--- src/rtl/vga_timing_sequencer.sv ---
// VGA raster timing sequencer: pixel-rate divider, x/y scan counters and sync/blank decode.
// Optional build macro VGA_SYNC_REG_EN registers hsync/vsync/video_on on the pixel tick.
`timescale 1ns/1ps

module vga_timing_sequencer #(
  parameter int H_ACTIVE = 640,
  parameter int H_FP     = 16,
  parameter int H_SYNC   = 96,
  parameter int H_BP     = 48,
  parameter int V_ACTIVE = 480,
  parameter int V_FP     = 10,
  parameter int V_SYNC   = 2,
  parameter int V_BP     = 33,
  parameter int TICK_DIV = 4
) (
  input  logic       clk,
  input  logic       reset_n,
  input  logic       run,
  output logic       pixel_tick,
  output logic [9:0] pixel_x,
  output logic [9:0] pixel_y,
  output logic       hsync,
  output logic       vsync,
  output logic       video_on,
  output logic       line_end,
  output logic       frame_start,
  output logic       busy
);

  localparam int H_TOTAL = H_ACTIVE + H_FP + H_SYNC + H_BP;
  localparam int V_TOTAL = V_ACTIVE + V_FP + V_SYNC + V_BP;

  localparam logic [9:0] H_LAST   = 10'(H_TOTAL - 1);
  localparam logic [9:0] V_LAST   = 10'(V_TOTAL - 1);
  localparam logic [9:0] H_VIS    = 10'(H_ACTIVE);
  localparam logic [9:0] V_VIS    = 10'(V_ACTIVE);
  localparam logic [9:0] HS_START = 10'(H_ACTIVE + H_FP);
  localparam logic [9:0] HS_END   = 10'(H_ACTIVE + H_FP + H_SYNC);
  localparam logic [9:0] VS_START = 10'(V_ACTIVE + V_FP);
  localparam logic [9:0] VS_END   = 10'(V_ACTIVE + V_FP + V_SYNC);

  localparam int              DIV_W    = $clog2(TICK_DIV);
  localparam logic [DIV_W-1:0] DIV_LAST = DIV_W'(TICK_DIV - 1);

  typedef enum logic [1:0] {
    S_IDLE,
    S_RUN,
    S_DRAIN
  } state_t;

  state_t           state;
  logic [DIV_W-1:0] divider;
  logic             frame_last;
  logic             h_sync_act;
  logic             v_sync_act;
  logic             vis_act;

  // The divider sits at 0 in IDLE, so the tick can never fire outside a scan.
  assign pixel_tick  = (divider == DIV_LAST);
  assign frame_last  = pixel_tick && (pixel_x == H_LAST) && (pixel_y == V_LAST);
  assign line_end    = pixel_tick && (pixel_x == H_LAST);
  assign frame_start = pixel_tick && (pixel_x == 10'd0) && (pixel_y == 10'd0);

  // Dropping run only arms the stop; the scan always runs out to the last pixel.
  always_ff @(posedge clk or negedge reset_n) begin
    // NOTE: state registers use non-blocking assignments so every flop samples pre-edge values.
    if (!reset_n) begin
      state <= S_IDLE;
      busy  <= 1'b0;
    end else begin
      case (state)
        S_IDLE: begin
          if (run) begin
            state <= S_RUN;
            busy  <= 1'b1;
          end
        end
        S_RUN, S_DRAIN: begin
          if (frame_last && !run) begin
            state <= S_IDLE;
            busy  <= 1'b0;
          end else if (run) begin
            state <= S_RUN;
          end else begin
            state <= S_DRAIN;
          end
        end
        default: begin
          state <= S_IDLE;
          busy  <= 1'b0;
        end
      endcase
    end
  end

  always_ff @(posedge clk or negedge reset_n) begin
    if (!reset_n) begin
      divider <= '0;
      pixel_x <= '0;
      pixel_y <= '0;
    end else if (state == S_IDLE) begin
      divider <= '0;
      pixel_x <= '0;
      pixel_y <= '0;
    end else begin
      divider <= pixel_tick ? '0 : divider + 1'b1;
      if (pixel_tick) begin
        if (pixel_x == H_LAST) begin
          pixel_x <= '0;
          pixel_y <= (pixel_y == V_LAST) ? 10'd0 : pixel_y + 10'd1;
        end else begin
          pixel_x <= pixel_x + 10'd1;
        end
      end
    end
  end

  assign h_sync_act = busy && (pixel_x >= HS_START) && (pixel_x < HS_END);
  assign v_sync_act = busy && (pixel_y >= VS_START) && (pixel_y < VS_END);
  assign vis_act    = busy && (pixel_x < H_VIS) && (pixel_y < V_VIS);

`ifdef VGA_SYNC_REG_EN
  // Registered decode trails the counters by one pixel period.
  always_ff @(posedge clk or negedge reset_n) begin
    if (!reset_n) begin
      hsync    <= 1'b1;
      vsync    <= 1'b1;
      video_on <= 1'b0;
    end else if (state == S_IDLE || (frame_last && !run)) begin
      hsync    <= 1'b1;
      vsync    <= 1'b1;
      video_on <= 1'b0;
    end else if (pixel_tick) begin
      hsync    <= ~h_sync_act;
      vsync    <= ~v_sync_act;
      video_on <= vis_act;
    end
  end
`else
  assign hsync    = ~h_sync_act;
  assign vsync    = ~v_sync_act;
  assign video_on = vis_act;
`endif

endmodule

--- config.mk ---
export PLATFORM = ihp-sg13g2
export DESIGN_NAME = vga_timing_sequencer
export DESIGN_NICKNAME = d
export VERILOG_FILES = /design/src/rtl/vga_timing_sequencer.sv
export SDC_FILE = /design/constraint.sdc
export NUM_CORES = 1
export LEC_CHECK = 0
export BUFFER_PORTS_ARGS = -buffer_cell sg13g2_buf_2
export CORE_UTILIZATION = 55
export DETAILED_ROUTE_END_ITERATION = 10
export PLACE_DENSITY_LB_ADDON = 0.15
export SLEW_MARGIN = 0
export SYNTH_ARGS = -nofsm -noshare
export SYNTH_HDL_FRONTEND = slang
export SYNTH_SLANG_ARGS = --single-unit
--- constraint.sdc ---
create_clock -name clk -period 1.7 [get_ports clk]
set_input_delay 0.17 -clock clk [delete_from_list [all_inputs] [get_ports clk]]
set_output_delay 0.17 -clock clk [all_outputs]
set_load 0.01 [all_outputs]
==> results of run 1 <==
## per-stage QoR
stage          utilization [%]  setup slack [ns]  hold slack, ns  total power, uW
4_1_cts                  65.55            0.3946          0.1019             1167
3_3_place_gp             64.12            0.4760          0.2802            986.5
2_1_floorplan                -            0.5847          0.2287            932.0
5_1_grt                  65.55            0.2548          0.1002             1202
3_5_place_dp             64.12            0.4277          0.2980            990.4
6_report                 65.55            0.3750          0.1100             1159
## routing by layer
layer | routed length [um] | vias to the layer above
Metal3 | 1936 | 36
Metal1 | - | 643
Metal2 | 2514 | 535
Metal5 | 0 | -
Metal4 | 95 | 0
## sequential cells by signal (all words and copies together) (netlist names)
register,flops
divider,2
pixel_y,10
busy,1
pixel_x,10
state,2
## cells in the mapped netlist (all sizes together)
library cell	number	area, sq um
dfrbpq	25	1225
nor2	19	137.9
nand3	15	136.1
nand4	11	119.8
and2	10	90.72
nand2	10	72.58
a21oi	8	72.58
buf	6	78.02
nor3	6	54.43
o21ai	6	54.43
xor2	6	87.09
inv	5	29.03
and4	4	58.06
xnor2	4	58.06
mux2	3	54.43
nand3b	3	38.10
nor4	3	32.66
and3	2	25.40
or4	2	29.03
a21o	1	12.70
a221oi	1	14.52
nor2b	1	9.072
or2	1	9.072
or3	1	12.70
## logic make-up after synthesis
logic type	count (synthesis)	share of synthesized area [%]
AND/OR/NAND/NOR	88	32.88
buffers and inverters	11	4.263
multiplexers	3	2.168
XOR/XNOR	10	5.780
flip-flops	25	48.77
AO/OA/AOI/OAI	16	6.142
## worst max path at each step
stage / from / to / slack [ns]
floorplan: pixel_x[1]$_DFFE_PN0P_ / pixel_y[3]$_DFFE_PN0P_ / 0.58
global placement: pixel_x[6]$_DFFE_PN0P_ / pixel_y[8]$_DFFE_PN0P_ / 0.48
detailed placement: pixel_x[5]$_DFFE_PN0P_ / pixel_y[8]$_DFFE_PN0P_ / 0.43
CTS: pixel_x[5]$_DFFE_PN0P_ / pixel_y[8]$_DFFE_PN0P_ / 0.39
global route: pixel_x[5]$_DFFE_PN0P_ / pixel_y[8]$_DFFE_PN0P_ / 0.25
finish: pixel_x[5]$_DFFE_PN0P_ / pixel_y[8]$_DFFE_PN0P_ / 0.37
## critical path: cells and delay by family, from the launching register on
kind	cells	cell delay, ns
simple gates	3	0.52
buf+inv	2	0.28
flops	1	0.26
mux	1	0.15
## area by class of cell
type | count | area [sq um] | area share [%]
inverter | 5 | 29.03 | 1.026
clock buffer | 5 | 45.36 | 1.603
multi-input combinational | 117 | 1179 | 41.67
clock inverter | 3 | 16.33 | 0.5769
sequential | 25 | 1225 | 43.27
timing repair buffer | 39 | 335.7 | 11.86
## power by group
part / total [uW] / switching (uW) / internal, uW
clock: 186 / 121 / 64.5
combinational: 115 / 65.7 / 49.2
sequential: 858 / 26.6 / 831
total: 1160 / 214 / 945
==> run metrics, run 1 <==
FF+latch count, synth 25; count of final setup violators 0; final max-slew violation count 0; Warnings, synthesis 1; Cells after Synth between 150 and 200; CP Data Arrival Time about 1.4 ns; CTS resizes 0; Distinct cells, synth 27; Clock Skew roughly 0.009 ns; FF-to-FF End pixel_y[8]$_DFFE_PN0P_; Max VDD drop 4848 uV; R2R cell count 6; P&R area growth vs syn 12.72%; final worst-path cycle share 77.94%; vias in the first global route between 1000 and 1500; Initial Util a little under 60%; unrepaired setup endpoints after global routing no; max-fanout violation count 0; RR Startpoint pixel_x[5]$_DFFE_PN0P_; non-filler instance count after layout a little under 200; Post-Place Cell Area around 2800 sq um; PortBufs 29; worst slew pin tran roughly 0.29 ns; Post-Layout Inst Area about 2800 sq um; status completed; Max Cap Viol 0; Die ar. between 10000 and 15000 sq um; DRT iter0 DRCs 83; Crit. End Element register; total global routing overflow 0; HPWL after detailed placement approximately 3400 um; setup bufs post-CTS 0; Mapped Avg Cell Area 16.41 sq um; Crit path largest cell delay between 0.2 and 0.3 ns; Seq/Total Area, Yosys 48.77%; drt drc 0; share of cells above drive strength 1 18.04%; CTS tree built; vias per cell roughly 6.3; CTS buffer count 5; Worst-Skew Late Latency about 0.20 ns; commonest non-fill, non-tap cell in the layout buf_2; crit path cell chain nor3_1 -> nand4_1 -> inv_2 -> buf_1 -> nand3_1 -> mux2_1; Worst-path clk slew 0.08 ns; largest net degree at the start of global routing 9; Reg2Reg Setup Slack about 0.37 ns; Rel. slew slack 88.39%; HP Class in -> reg; Pre-Repair DR Iteration Count 4; Antenna Nets Post-Route 0; Taps Inserted 0; gr busiest metal Metal2; crit-path max FO 8; Startpoint Class register; initial antenna violation count 0; global-route wire length before repair roughly 7600 um; WP data required 1.79 ns; clock buffer depth 2; Hold Path Origin run; placer congestion estimate 0.4913; Metal2 usage roughly 17%; Highest Clock Rate between 0.7 and 0.8 GHz; Crit-path slowest cell dfrbpq_1; WL final 4546 um; most frequent cells in the layout buf_2 (34), dfrbpq_1 (25), nor2_1 (19), nand3_1 (15), nand4_1 (11); Power per Cell Area 409.3 nW/um^2; number of I/O pins 30; placeable core area ~4300 sq um; Mapped Nets 156; DIE HEIGHT slightly above 100 um; synthesized cell area roughly 2500 sq um; Filler cells between 200 and 250; Num Clock Sinks 25; minimum clock period ~1.3 ns; Metal3 usage under 10%; grt Metal4 use 0%; placed insts approximately 190; total track usage 6.436%; # diodes 0; worst min-delay path endpoint state[1]$_DFFE_PN0P_; DR vias between 1000 and 1500; CTS root buf buf_2; htree depth 2; hold path depth 2; setup TNS 0 ns; cts hold-fix bufs 0; LEAKAGE roughly 0.11 uW; Hold Vio Cnt, Final 0; FP Rows 17; DR WL/cell between 20 and 25 um; final net count 196; Die X ~100 um; WS Path Type reg -> reg
(Power assumes the default switching activity.)
==> run 2, diff against run 1 <==
Settings changed: ABC_AREA set to 1, CORE_UTILIZATION 55 to 50.
Clock period 1.7 ns to 1.2 ns, I/O delays scaled along.
==> run metrics, run 2 <==
Design Power 1676 uW (+45%); total track usage 6.930% (+0.49 points); Antenna Nets Post-Route 0 (unchanged); status completed; sw power 298.8 uW (+40%); unrepaired setup endpoints after global routing yes; Startpoint Class register; share of cells above drive strength 1 21.19% (+3.1 points); final worst-path cycle share a little over nine tenths; Initial Util 52.59% (-5.6 points); number of I/O pins 30 (unchanged); setup TNS 0 ns (unchanged); crit-path max FO 5 (-3); Power per Cell Area 558.0 nW/um^2 (+36%); Net Sw Frac 17.83% (-0.61 points); DIE HEIGHT 106.3 um (+3.6%); Die ar. 11300 sq um (+7.4%); most instantiated library cell after synthesis nand2_1; total global routing overflow 0 (unchanged); final max-slew violation count 0 (unchanged); Pint 1377 uW (+46%); top flop regs pixel_x: 10 flops, pixel_y: 10 flops; leading area contributor after synthesis dfrbpq_1; minimum clock period 1.150 ns; Metal2 layer wirelength in the final routing 2724 um (+8.4%); ys flop type dfrbpq_1; max-fanout violation count 0 (unchanged); Num Clock Sinks 25 (unchanged); Post-Layout Inst Area 3003 sq um (+6.1%); vias per cell 5.691 (-9.1%); initial antenna violation count 0 (unchanged); DR WL/cell 22.08 um (-5.8%); post-placement worst setup slack 0.09582 ns (-0.3318 ns); Clock Skew 0.004820 ns (-0.003922 ns); Comb pwr share 8.7% (-1.2 points); Pre-Repair DR Iteration Count 4 (unchanged); Highest Clock Rate 0.8693 GHz; Die X 106.3 um (+3.6%); top post-synthesis cells by area dfrbpq_1 (48%), nand2_1 (11%), nor2_1 (9.7%), inv_1 (5.6%), nor3_1 (3.9%); Crit. End Element primary output; Distinct cells, synth 22 (-19%); DRT iter0 DRCs 97 (+17%); drt drc 0 (unchanged); count of final setup violators 0 (unchanged); Worst-Skew Late Latency 0.19 ns (about the same); Warnings, synthesis 1 (unchanged); Cells after Synth 188 (+23%); Post-Place Cell Area 2883 sq um (+4.1%); Max Cap Viol 0 (unchanged); Seq/Total Area, Yosys 48.18% (-0.59 points); Worst-path clk slew 0.05 ns (-0.03 ns); PortBufs 29 (unchanged); Rel. slew slack 89.75% (+1.4 points); largest net degree at the start of global routing 9 (unchanged); final net count 238 (+21%); FF+latch count, synth 25 (unchanged); LEAKAGE 0.1260 uW (+19%); FP Rows 18 (+1); Metal4 wire length 200 um (+110%); global-route wire length before repair 8604 um (+13%); placeable core area 4834 sq um (+12%); WS Path Type reg -> out; Metal3 wire length 2286 um (+18%); clock buffer depth 2 (unchanged); Clk pwr share 20.8% (+4.7 points); WP data required 1.08 ns (-0.71 ns); CTS buffer count 5 (unchanged); placer congestion estimate 0.4725 (-3.8%); Mapped Nets 191 (+22%); HP Class in -> reg; Taps Inserted 0 (unchanged); worst slew pin tran 0.2571 ns (-0.03410 ns); setup ws final 0.04966 ns (-0.3253 ns); WL final 5210 um (+15%); Mapped Avg Cell Area 13.52 sq um (-18%); sequential power share 70.5% (-3.5 points); # diodes 0 (unchanged); Max VDD drop 5592 uV (+15%); commonest non-fill, non-tap cell in the layout nand2_1; HPWL after detailed placement 4216 um (+22%); vias in the first global route 1389 (+16%); synthesized cell area 2542 sq um (+1.2%); CP Data Arrival Time 1.03 ns (-0.39 ns); utilization after layout 62.12% (-3.4 points); P&R area growth vs syn 18.13%; post-synth top area share 48.18% (-0.59 points); DR vias 1343 (+11%); setup bufs post-CTS 0 (unchanged); CTS tree built; Post-synth top cells nand2_1 (39), nor2_1 (34), inv_1 (26); Hold Vio Cnt, Final 0 (unchanged); CTS root buf buf_4; htree depth 2 (unchanged); most frequent cells in the layout nand2_1 (36), nor2_1 (32), buf_2 (31), inv_1 (29), dfrbpq_1 (25)
==> run 2: worst paths after layout <==
check / start / endpoint / slack, ns / depth (start not counted)
min in group asynchronous: reset_n / pixel_y[8]$_DFFE_PN0P_ / 0.15 / 1
max in group asynchronous: reset_n / pixel_x[0]$_DFFE_PN0P_ / 0.73 / 2
worst max-delay path: pixel_x[8]$_DFFE_PN0P_ / frame_start / 0.05 / 5
worst min register to register: divider[0]$_DFF_PN0_ / divider[0]$_DFF_PN0_ / 0.28 / 1
worst max register to register: pixel_y[1]$_DFFE_PN0P_ / pixel_y[8]$_DFFE_PN0P_ / 0.08 / 8
worst min-delay path: run / state[1]$_DFFE_PN0P_ / 0.05 / 2
==> run 2: per-layer routing <==
layer | part of all wire, % | global-route usage (%) | up-vias
Metal1 | - | - | 712
Metal2 | 52 | 17.67 | 594
Metal3 | 44 | 10.72 | 37
Metal4 | 3.8 | 0.1737 | 0
Metal5 | 0 | 0 | -
==> run 2: cells by family after synthesis <==
group	share of synthesized area (%)
AND/OR/NAND/NOR	38.04
flip-flops	48.18
AO/OA/AOI/OAI	5.353
XOR/XNOR	1.713
buffers and inverters	6.709
==> run 2: area by class of cell <==
| class | count | area, sq um |
|---|---|---|
| sequential | 25 | 1225 |
| clock buffer | 5 | 72.58 |
| multi-input combinational | 134 | 1176 |
| timing repair buffer | 42 | 361.1 |
| inverter | 27 | 152.4 |
| clock inverter | 3 | 16.33 |
| fill | 270 | 1831 |
==> run 2: worst max-delay path: stages, from the launching register on <==
cell	delay, ns
dfrbpq_1	0.19
buf_1	0.12
nor4_1	0.17
nand3_1	0.13
nor4_2	0.11
buf_2	0.11
==> run 2: power by group through the flow <==
| stage | Clock, uW | Sequential (uW) | Combinational, uW |
|---|---|---|---|
| after floorplan | 0 | 1200 | 75.0 |
| after global placement | 0 | 1200 | 141 |
| after detailed placement | 0 | 1200 | 143 |
| after CTS | 359 | 1180 | 144 |
| after global routing | 391 | 1180 | 165 |
| final | 348 | 1180 | 146 |
==> run 2: repair_timing <==
action | CTS | global route
resized for setup | 0 | 7
hold buffers | 0 | 0
hold endpoints to repair | 0 | 0
endpoints found under the setup margin | 0 | 10
==> run 2: stage by stage <==
| step | hold WS, ns | std cells |
|---|---|---|
| final | 0.05148 | 236 |
| after global routing | 0.03862 | 236 |
| after CTS | 0.04336 | 236 |
| after detailed placement | 0.2555 | 228 |
| after global placement | 0.2541 | 228 |
| after floorplan | 0.1759 | 188 |
